**src/rtl/battle_sequencer.sv**
```systemverilog
// battle_sequencer: turn-based combat controller for the dungeon engine
//   encounter/player_hp_in start a battle; cmd_valid/cmd/cmd_ready carry attack (5) and run (6);
//   player_hp/enemy_hp expose the battle HP; done/result/flee_dir/hp_wb_valid report the outcome;
//   run_failed and bad_cmd pulse per command; turn_count counts accepted commands.
module battle_sequencer #(
    parameter int HP_W = 16,
    parameter int PLAYER_ATK = 10,
    parameter int ENEMY_ATK = 8,
    parameter int ENEMY_HP_INIT = 30,
    parameter logic [15:0] LFSR_SEED = 16'hACE1
) (
    input  logic            clk,
    input  logic            rst_n,
    input  logic            encounter,
    input  logic [HP_W-1:0] player_hp_in,
    input  logic            godmode,
    input  logic            cmd_valid,
    input  logic [3:0]      cmd,
    output logic            cmd_ready,
    output logic            in_battle,
    output logic [HP_W-1:0] player_hp,
    output logic [HP_W-1:0] enemy_hp,
    output logic            run_failed,
    output logic            bad_cmd,
    output logic            done,
    output logic [1:0]      result,
    output logic [1:0]      flee_dir,
    output logic            hp_wb_valid,
    output logic [7:0]      turn_count
);
    typedef enum logic [2:0] {IDLE, WAIT_CMD, P_ATK, RUN_CHK, E_ATK, WIN, LOSE, FLED} state_t;
    localparam logic [HP_W-1:0] P_DMG = HP_W'(PLAYER_ATK);
    localparam logic [HP_W-1:0] E_DMG = HP_W'(ENEMY_ATK);
    state_t state, nxt;
    logic [15:0] lfsr;
    logic [HP_W-1:0] e_sub, p_sub;
    logic accept, escaped;
    // Post-strike HP values drive both the register update and the next-state decision
    always_comb begin
        e_sub = enemy_hp > P_DMG ? enemy_hp - P_DMG : '0;
        p_sub = godmode ? player_hp : (player_hp > E_DMG ? player_hp - E_DMG : '0);
        accept = cmd_ready & cmd_valid;
        escaped = lfsr[1:0] != 2'd0;
        nxt = IDLE;
        case (state)
            IDLE:     nxt = encounter ? (player_hp_in == '0 ? LOSE : WAIT_CMD) : IDLE;
            WAIT_CMD: nxt = !accept ? WAIT_CMD : cmd == 4'd5 ? P_ATK : cmd == 4'd6 ? RUN_CHK : WAIT_CMD;
            P_ATK:    nxt = e_sub == '0 ? WIN : E_ATK;
            RUN_CHK:  nxt = escaped ? FLED : E_ATK;
            E_ATK:    nxt = p_sub == '0 ? LOSE : WAIT_CMD;
            default:  nxt = IDLE;
        endcase
    end
    always_ff @(posedge clk or negedge rst_n) begin
        if (!rst_n) begin
            state       <= IDLE;
            lfsr        <= LFSR_SEED;
            cmd_ready   <= 1'b0;
            in_battle   <= 1'b0;
            player_hp   <= '0;
            enemy_hp    <= '0;
            run_failed  <= 1'b0;
            bad_cmd     <= 1'b0;
            done        <= 1'b0;
            result      <= 2'd0;
            flee_dir    <= 2'd0;
            hp_wb_valid <= 1'b0;
            turn_count  <= 8'd0;
        end else begin
            lfsr        <= {lfsr[14:0], lfsr[15] ^ lfsr[13] ^ lfsr[12] ^ lfsr[10]};
            state       <= nxt;
            // Status outputs are registered from the next state so they line up with it
            cmd_ready   <= nxt == WAIT_CMD;
            in_battle   <= nxt != IDLE;
            done        <= nxt inside {WIN, LOSE, FLED};
            hp_wb_valid <= nxt inside {WIN, LOSE, FLED};
            bad_cmd     <= accept && cmd != 4'd5 && cmd != 4'd6;
            run_failed  <= state == RUN_CHK && !escaped;
            if (nxt == WIN) result <= 2'd1;
            if (nxt == LOSE) result <= 2'd2;
            if (nxt == FLED) result <= 2'd3;
            if (state == RUN_CHK && escaped) flee_dir <= lfsr[3:2];
            if (state == IDLE && encounter) begin
                player_hp  <= player_hp_in;
                enemy_hp   <= HP_W'(ENEMY_HP_INIT);
                turn_count <= 8'd0;
            end
            if (accept) turn_count <= turn_count + 8'(turn_count != 8'hFF);
            if (state == P_ATK) enemy_hp <= e_sub;
            if (state == E_ATK) player_hp <= p_sub;
        end
    end
endmodule

```
**config.mk**
```make
export PLATFORM = ihp-sg13g2
export DESIGN_NAME = battle_sequencer
export DESIGN_NICKNAME = d
export VERILOG_FILES = /design/src/rtl/battle_sequencer.sv
export SDC_FILE = /design/constraint.sdc
export NUM_CORES = 1
export LEC_CHECK = 0
export BUFFER_PORTS_ARGS = -buffer_cell sg13g2_buf_4
export CORE_UTILIZATION = 50
export CTS_CLUSTER_DIAMETER = 150
export CTS_CLUSTER_SIZE = 4
export DETAILED_ROUTE_END_ITERATION = 12
export PLACE_DENSITY = 0.75
export SYNTH_ARGS = -nofsm -noshare
export SYNTH_HDL_FRONTEND = slang
export SYNTH_SLANG_ARGS = --single-unit
```
**constraint.sdc**
```tcl
create_clock -name clk -period 1.63 [get_ports clk]
set_input_delay 0.163 -clock clk [delete_from_list [all_inputs] [get_ports clk]]
set_output_delay 0.163 -clock clk [all_outputs]
set_load 0.005 [all_outputs]
```
# ---- After elaboration in Yosys (flattened, before gate mapping)
# Cells that the tools add are included.
dict set report op_classes {
  addsub 3
  order_cmp 2
  n_eq_ne 13
  n_mux 21
  bitwise 4
  n_reduce_logical 16
}
# cell count
set ops {}
lappend ops {{16-bit two-way mux} 7}
lappend ops {{16-bit logical NOT} 3}
lappend ops {{16-bit by 4-bit greater-than comparator with 1-bit output, second input constant} 2}
lappend ops {{16-bit by 4-bit subtractor with 16-bit output, second input constant} 2}
lappend ops {{8-bit two-way mux} 2}
lappend ops {{3-bit one-hot mux with 5 select lines} 1}
lappend ops {{2-bit two-way mux} 7}
lappend ops {{3-bit == test, second input constant} 4}
lappend ops {{3-bit two-way mux} 3}
lappend ops {{8-bit by 1-bit adder with 8-bit output} 1}
lappend ops {{4-bit by 3-bit == test with 1-bit output, second input constant} 2}
lappend ops {{4-bit by 3-bit != test with 1-bit output, second input constant} 2}
lappend ops {{8-bit != test, second input constant} 1}
lappend ops {{2-bit nonzero test} 4}
lappend ops {{3-bit by 1-bit == test with 1-bit output, second input constant} 2}
lappend ops {{3-bit by 2-bit == test with 1-bit output, second input constant} 2}
lappend ops {{3-bit nonzero test} 2}
lappend ops {{1-bit logical AND} 5}
lappend ops {{3-bit logical NOT} 1}
lappend ops {{1-bit XOR} 3}
lappend ops {{1-bit AND} 1}
lappend ops {{1-bit logical NOT} 1}
lappend ops {{1-bit two-way mux} 1}
dict set report totals {
  register_bits 68
  out_inout_bits 50
  word_cells 71
}

# ---- Longest topological paths before layout
# Gate-level depths: netlist of the first run.
dict set report depth {
  ltp_word 10
  depth_mapped 6
}

# ---- Least setup slack after synthesis of the first run
# OpenSTA, ideal clock, no wires.
dict set report synth_timing {
  path_type {register to register}
  startpoint {register enemy_hp[9]}
  endpoint {register enemy_hp[9]}
  setup_ps 125
  arrival_time_ps 1019
  required_time_ps 1505
  setup_slack_ps 486
  stages_incl_launch_ff 6
  path_buffers 0
  path_cell_list {dfrbpq_1 > nor4_2 > nand4_1 > o21ai_1 > or2_1 > a22oi_1}
}
dict set report synth_via {
  elab_chain_len 3
  elab_cells_between_ends 4
  cone_classes {add/sub (1); order compare (1); mux (2)}
}
# item line
set synth_lines {}
lappend synth_lines {{start: declaration} 22} ;# output logic [HP_W-1:0] enemy_hp,
lappend synth_lines {{start signal: assignment} 85} ;# enemy_hp <= HP_W'(ENEMY_HP_INIT);
lappend synth_lines {{start signal: assignment} 89} ;# if (state == P_ATK) enemy_hp <= e_sub;
lappend synth_lines {{16-bit by 4-bit subtractor with 16-bit output / 16-bit by 4-bit greater-than comparator with 1-bit output (equally long branches)} 40} ;# e_sub = enemy_hp > P_DMG ? enemy_hp - P_DMG : '0;
lappend synth_lines {{16-bit two-way mux (*)} 40}
lappend synth_lines {{16-bit two-way mux (*)} 89}
# Every way passes the cells marked *; elsewhere a longest branch is shown, timed or not.
# A chain may end at the register's enable or synchronous reset.

# ---- Worst setup path after layout of the first run
dict set report layout_timing {
  startpoint {register enemy_hp[10]}
  endpoint {register enemy_hp[9]}
}
dict set report layout_via {
  elab_chain_len 3
}
# item line
set layout_lines {}
lappend layout_lines {{16-bit by 4-bit greater-than comparator with 1-bit output} 40}
lappend layout_lines {{16-bit two-way mux} 40}
lappend layout_lines {{16-bit two-way mux} 89}
# Every way passes these cells.

==> results of run 1 <==
-- worst reg2reg max path, stage delays in order, from the launching register on --
cell	delay [ps]
sg13g2_dfrbpq_1	220
sg13g2_nor3_1	190
sg13g2_nand4_1	270
sg13g2_o21ai_1	310
sg13g2_or2_1	170
sg13g2_a22oi_1	70
-- worst max path at each step --
stage / from / cells past startpoint / end / slack [ps]
after floorplan: enemy_hp[9] / 5 / enemy_hp[9] / 490
after global placement: enemy_hp[6] / 5 / enemy_hp[9] / 330
after detailed placement: enemy_hp[9] / 5 / enemy_hp[9] / 290
after CTS: enemy_hp[9] / 5 / enemy_hp[9] / 280
after global routing: enemy_hp[9] / 5 / enemy_hp[9] / 160
final: enemy_hp[10] / 5 / enemy_hp[9] / 280
-- registers in the layout (all words and copies together), names as in the netlist --
register     cells
state            3
in_battle        1
enemy_hp        16
cmd_ready        1
result           2
player_hp       16
hp_wb_valid      1
bad_cmd          1
lfsr            16
turn_count       8
run_failed       1
flee_dir         2
-- synthesized netlist by cell type, drive strengths merged (5+ instances only) --
master	instances
or2	5
xnor2	7
and2	9
a22oi	18
dfrbpq	68
nand2	21
a21o	5
nor2b	5
nand2b	7
nand4	7
nor3	15
nand3	11
inv	30
nor4	10
a21oi	24
buf	8
nor2	28
o21ai	46
and4	5
-- cells by family (layout without fill, tap and decap cells) --
group                  count (synthesis)  count (layout)  synth area share (%)
XOR/XNOR                              10              10                 2.445
multiplexers                           2               2                0.6111
flip-flops                            68              68                 56.10
AO/OA/AOI/OAI                         93              93                 15.05
AND/OR/NAND/NOR                      135             135                 22.00
buffers and inverters                 38             156                 3.789
-- per-stage QoR --
step / setup WS (ps) / utilization [%] / hold slack (ps) / cell area, um^2
floorplan: 485.6 / - / 183.6 / 5939
global placement: 335.0 / 62.03 / 188.1 / 7122
detailed placement: 294.9 / 62.03 / 186.0 / 7122
CTS: 283.2 / 66.01 / 4.500 / 7579
global route: 161.5 / 66.01 / 15.31 / 7579
finish: 280.9 / 66.01 / 10.32 / 7579
-- cell type report --
class / instances / share of cell area (%)
clock inverters: 12 / 0.8619
inverters: 30 / 2.155
clock buffers: 17 / 5.171
multi-input cells: 240 / 31.43
flip-flops and latches: 68 / 43.96
repair buffers: 97 / 16.42
-- metal layers --
metal   vias up  GRT usage [%]  wire (um)
Metal1     1517              -          -
Metal2     1362          22.23       6635
Metal3       90          12.16       5010
Metal4        0         0.1810        501
Metal5        -              0          0
-- report_power, final --
part	total [mW]	internal (mW)	switching [mW]
combinational	1.31	0.683	0.627
clock	1.22	0.760	0.460
sequential	3.02	2.74	0.288
==> summary.md, run 1 <==
Port buffering added 74 buffers. The logs give 567 for the number of fill cells in the layout and 479 for the net count of the finished layout. Proportion of netlist area held by the largest area contributor: 56.10%. The number of antenna diodes in the final layout is 0. For this design the ratio of total power to cell area is 732.8 nW/um^2. After synthesis the netlist holds a flip-flop and latch count of 68. The count of yosys warnings during synthesis is 1, and the average size of a mapped cell is 17.16 um^2.

The kind of cell with the highest combined delay along the critical path is simple AND/OR/NAND/NOR gates. Headroom to the max-slew limit came out at 84.17%. The type of the worst min-delay path is in -> reg. In the layout the commonest cells are 75 x sg13g2_buf_4, 68 x sg13g2_dfrbpq_1, 46 x sg13g2_o21ai_1. The first global-routing pass estimated 18.97 mm of wire. The floorplan has 28 rows. The worst hold path was traced through 3 stages. The setup check on the worst reg-to-reg path leaves a slack of 280 ps. The hold-fix buffer count after cts came out at 0.

The critical path class is reg -> reg. The worst hold path terminates at player_hp[2]. The core region is 11480 um^2.

The data required time at the worst endpoint was 1840 ps; the residual DRC count was 0. The synthesized netlist net count was 371. The run gives 3331 um^2 as the register cell area after layout. The sum of overflow across all layers after global routing was 0. The placed instance count was 435; the via count of the first global-routing pass was 2955.

After clock tree synthesis, the clock-pin slew on the worst setup and hold paths is 30 ps. The final-report setup violation count is 0. Count of unique library cells instantiated by Yosys: 29. In the finished design, the share of the clock period the worst path needs comes to 82.77%. The total power came out at 5.553 mW. The cell count after synthesis came out at 346.

The achievable clock frequency came out at 0.7412 GHz. The startpoint identified for the worst register-to-register timing path is enemy_hp[10]. The final setup skew is 4.085 ps. Entering global routing, the biggest net connects 17 pins. Antenna violation net count after detailed routing: 0. The initial antenna violation count came out at 0. Setup repair after global routing left no endpoint under its margin. For the number of H-tree levels, the log shows 4. The checks that failed: fanout limit. Dividing the detail-routed wire length by the instance count gives 26.18 um. Detailed placement ended at an HPWL of 9.552 mm. The post-route setup TNS was 0 ps.

The worst setup path is captured at a register. The proportion of layout cells with a drive suffix above 1 was 21.77%. The total vias in the final route is 2969, and the I/O pin count is 75. Along the worst path, the maximum fanout reaches 6. Traced cell by cell, the critical path runs through nor3_1, nand4_1, o21ai_1, or2_1, a22oi_1. The clock net in this run drives a total of 68 sinks.

The run gives 10.83 mV as the maximum vdd ir drop. On the worst path, the slowest cell contributes a delay of 310 ps. The final RePlAce weighted congestion was 0.4837; the shortest clock period the worst path allows after layout was 1349 ps. The max-cap check violation count was 0. The run finished, with violations left.

For the pin with the worst max-slew slack, the measured transition is 397.0 ps. The tools report the number of buffers inserted to repair setup after CTS as 0. Most common cell after layout, fill and taps aside: sg13g2_buf_4. From synthesis to final layout, the design area changed by 27.62%. STA classifies the critical path startpoint as a register. Worst hold path startpoint: player_hp_in[2].

The critical-path cell with the highest stage delay is sg13g2_o21ai_1. For this design the static power due to leakage is 296.7 nW. For the detailed-router iteration count before antenna repair, the log shows 4. The logs give 0 for the total count of hold-check failures in the final report and 20730 um^2 for the die area. The number of cells on the worst reg-to-reg path is 5. Yosys attributes the largest share of cell area to sg13g2_dfrbpq_1 56%, sg13g2_o21ai_1 7.0%, sg13g2_a21oi_1 3.7%, sg13g2_a22oi_1 3.3%, sg13g2_nor2_1 3.2%.

The cell area after technology mapping was 5939 um^2. The average vias per placed instance was 6.399. The die is 144.0 um wide. The root buffer cell chosen for the clock tree is sg13g2_buf_4.

The critical path contains buffers and inverters numbering 0 combined. In this run the critical register-to-register path is captured at enemy_hp[9]. The final layout contains routed wiring with a total length of 12.15 mm. Counting the buffers created by CTS gives 17.

The worst path arrival time was 1560 ps. For the largest buffer count on any clock path, the log shows 2. The flip-flop cell with the highest count after synthesis was sg13g2_dfrbpq_1. The finished layout holds 464 standard cells, fillers aside. The final count of pins violating max slew is 0, and the area of the multi-input gates is 2382 um^2. From bottom edge to top edge, the die measures 144.0 um.

During tapcell insertion the tool placed 0 well taps. The cell taking the most area after synthesis is sg13g2_dfrbpq_1. Starting utilization of the core area: 51.72%. At the later pin of the worst-skew pair, clock insertion delay measures 330 ps. The number of max-fanout violations in the final report is 1. Summing the sequential cell areas from Yosys gives 56.10% of the chip area. The detailed router finished its first iteration with 303 violations.

For the global routing usage summed across all routing layers, the log shows 8.347%. TritonCTS built the clock tree. The number of gates resized after CTS was 0.
Power figures use the tool's default switching activity.
==> run 2: changes to the inputs <==
--- a/config.mk
+++ b/config.mk
@@ -6,11 +6,11 @@
 export NUM_CORES = 1
 export LEC_CHECK = 0
 export BUFFER_PORTS_ARGS = -buffer_cell sg13g2_buf_4
-export CORE_UTILIZATION = 50
+export CORE_UTILIZATION = 49
 export CTS_CLUSTER_DIAMETER = 150
 export CTS_CLUSTER_SIZE = 4
 export DETAILED_ROUTE_END_ITERATION = 12
-export PLACE_DENSITY = 0.75
+export PLACE_DENSITY = 0.77
 export SYNTH_ARGS = -nofsm -noshare
 export SYNTH_HDL_FRONTEND = slang
 export SYNTH_SLANG_ARGS = --single-unit
==> constraint.sdc (replaced) <==
create_clock -name clk -period 1.2 [get_ports clk]
set_input_delay 0.12 -clock clk [delete_from_list [all_inputs] [get_ports clk]]
set_output_delay 0.12 -clock clk [all_outputs]
set_load 0.005 [all_outputs]
==> summary.md, run 2 (synthesis results as in run 1) <==
For the setup slack of the most critical reg-to-reg path, the log shows 30 ps. Endpoint kind of the worst setup timing path: a register. The logs give 89.70% for the normalized max-slew margin and 1 for the final-report setup violation count. The tool flagged a number of max-cap violations equal to 0.

For this configuration, the core starts out at a cell density of 51.27%. In the final layout, the registers with the most flip-flops are enemy_hp: 16 flops, lfsr: 16 flops, player_hp: 16 flops. The share of power burned in the clock network was 21.1%; the average vias per placed instance was 6.175. The final count of pins violating max slew was 0. The source of the critical timing path is player_hp_in[11]. Combinational cells account for 27.9% of the total power. Clock tree root buffer cell: sg13g2_buf_4. For the via count of the first global-routing pass, the log shows 3165. Critical path class: in -> reg. The number of H-tree levels came out at 4. The maximum vdd ir drop was 9.015 mV. For the total count of hold-check failures in the final report, the log shows 0.

For the pin with the worst max-slew slack, the measured transition is 258.2 ps. Entering global routing, the biggest net connects 17 pins. The run gives 275.0 nW as the leakage component of the power. The total wire length after detailed routing was 13.27 mm. For this run, the total global-route usage over all layers was measured as 8.461%. Setup repair after global routing could not meet its margin everywhere. The worst path arrival time is 1410 ps, and the count of non-filler cells in the finished layout is 531. Internal power comes to 5.899 mW. The kind of cell with the highest combined delay along the critical path is simple AND/OR/NAND/NOR gates. The worst setup path is launched from an input port.

Net count of the finished layout: 546. Worst setup path endpoint: in_battle. On the final layout, the worst clock skew is 4.804 ps.

The floorplan step defined a die boundary enclosing 21050 um^2. The ratio of final minimum period to clock period works out to 100.9%. The checks that failed: fanout limit, setup timing. The top cell types in the final layout, fill and taps aside, are 76 x sg13g2_buf_4, 64 x sg13g2_buf_1, 63 x sg13g2_dfrbpq_1. Once layout is done, the placed cells without fillers occupy 8303 um^2. The number of cells on the worst reg-to-reg path works out to 6. Proportion of layout cells with a drive suffix above 1: 25.24%. For the data required time at the worst endpoint, the log shows 1400 ps.

After detailed routing, the average wire length per cell comes to 24.99 um. The detailed router finished its first iteration with 393 violations. For this run, the slowest stage of the critical path takes 360 ps. The run gives 0 as the sum of overflow across all layers after global routing.

The detailed-router iteration count before antenna repair came out at 5. The floorplan has 28 rows. Buffers placed on the I/O ports in this run total 74. The run gives 0 as the residual DRC count.

The die is 145.1 um wide. Of the total power, the share spent switching nets is 25.66%. The path length in cells of the critical path was 7.

TritonCTS built the clock tree. Hold is met by 13.94 ps. The signal on the critical path passes through dlygate4sd3_1, buf_4, nor4_1, nand4_1, and2_1, nor4_2, nand3b_1. For this run, the top clock speed supported by timing is 0.8259 GHz. Together, buffers and inverters on the worst path number 2.

Of all nets on the critical path, the largest fanout is 3. The power share of the sequential group was 51.1%. Most common cell after layout, fill and taps aside: sg13g2_buf_4. Summed over all nets, the half-perimeter wirelength after detailed placement is 9.885 mm. For this design, the sink count on the clock tree is 68. 75 I/O pins were placed. Clock-pin slew was measured on the worst setup and hold paths at 30 ps. The layout overhead on the synthesized area works out to 39.81%. The placement-stage cell area was 7441 um^2; the power dissipated by switching net loads was 2.036 mW. At the end of routability-driven placement, the weighted congestion stood at 0.4920.

The tools report the initial antenna violation count as 0. The flow ran to the end, but the final reports show violations. Cells fill 71.68% of the core in the end. The tools report the worst-skew pair later-pin latency as 330 ps. The run gives 11580 um^2 as the core area. The min-delay analysis places its worst path in the category in -> reg.

Number of max-fanout violations in the final report: 1. Critical-path cell with the highest stage delay: sg13g2_dlygate4sd3_1. In this run the remaining antenna-violating nets after routing total 0. The global-route wire length before repair is 20.37 mm, and the largest buffer count on any clock path is 2. The startpoint identified for the worst register-to-register timing path is player_hp[2]. The worst path setup slack after routing was -10.76 ps; the number of antenna diodes was 0. The worst register-to-register path ends at state[1].

The shortest clock period the worst path allows after layout works out to 1211 ps. Before CTS, the worst setup slack after placement is -10.73 ps. Detailed routing inserted a total of 3279 vias. The number of buffers inserted during clock tree synthesis was 17. The chip height came out at 145.1 um. The placed instance count was 475. The number of well-tap cells placed was 0.

Dividing total power by cell area gives a power density of 955.8 nW/um^2.
[run 2: worst min path at each step]
| stage | cells after the start | to | startpoint | slack (ps) |
|---|---|---|---|---|
| 2_1_floorplan | 0 | lfsr[6] | lfsr[5] | 180 |
| 3_3_place_gp | 0 | lfsr[9] | lfsr[8] | 180 |
| 3_5_place_dp | 0 | lfsr[9] | lfsr[8] | 190 |
| 4_1_cts | 3 | player_hp[12] | player_hp_in[12] | 5 |
| 5_1_grt | 3 | player_hp[8] | player_hp_in[8] | 2 |
| 6_report | 3 | player_hp[8] | player_hp_in[8] | 10 |
[run 2: metrics by stage]
| stage | power [mW] | TNS [ps] |
|---|---|---|
| 2_1_floorplan | 4.903 | 0 |
| 3_3_place_gp | 5.997 | -9.282 |
| 3_5_place_dp | 6.070 | -15.60 |
| 4_1_cts | 7.775 | 0 |
| 5_1_grt | 8.346 | -184.3 |
| 6_report | 7.936 | -10.76 |
[run 2: what timing repair did]
action / 4_1_cts / 5_1_grt
hold buffers: 10 / 0
resized for setup: 1 / 24
setup endpoints to repair: 3 / 30
pin swaps: 1 / 18
endpoints found under the hold margin: 10 / 0
setup buffers: 1 / 17
[run 2: layout make-up]
cell class              count  area [um^2]
repair buffers            164         1882
flip-flops and latches     68         3340
clock inverters            12        65.32
multi-input cells         240         2460
fillers                   504         3280
clock buffers              17        391.9
inverters                  30        163.3
[run 2: metal layers]
metal	vias to the layer above	routed length (um)	global-route usage, %
Metal1	1644	-	-
Metal2	1464	7014	22.38
Metal3	168	5304	12.49
Metal4	3	936	0.2390
Metal5	-	15	0
[run 2: worst register-to-register path, delay by kind of cell (launching register included)]
family,cells,stage delay [ps]
AOI/OAI and AO/OA,1,130
buffers and inverters,1,140
DFF,1,210
and+or+nand+nor,4,570
[run 2: power by group through the flow]
stage | clock [mW] | combinational, mW | sequential, mW
2_1_floorplan | 0 | 0.865 | 4.04
3_3_place_gp | 0 | 1.97 | 4.02
3_5_place_dp | 0 | 2.03 | 4.04
4_1_cts | 1.70 | 2.06 | 4.02
5_1_grt | 1.80 | 2.44 | 4.10
6_report | 1.67 | 2.21 | 4.05
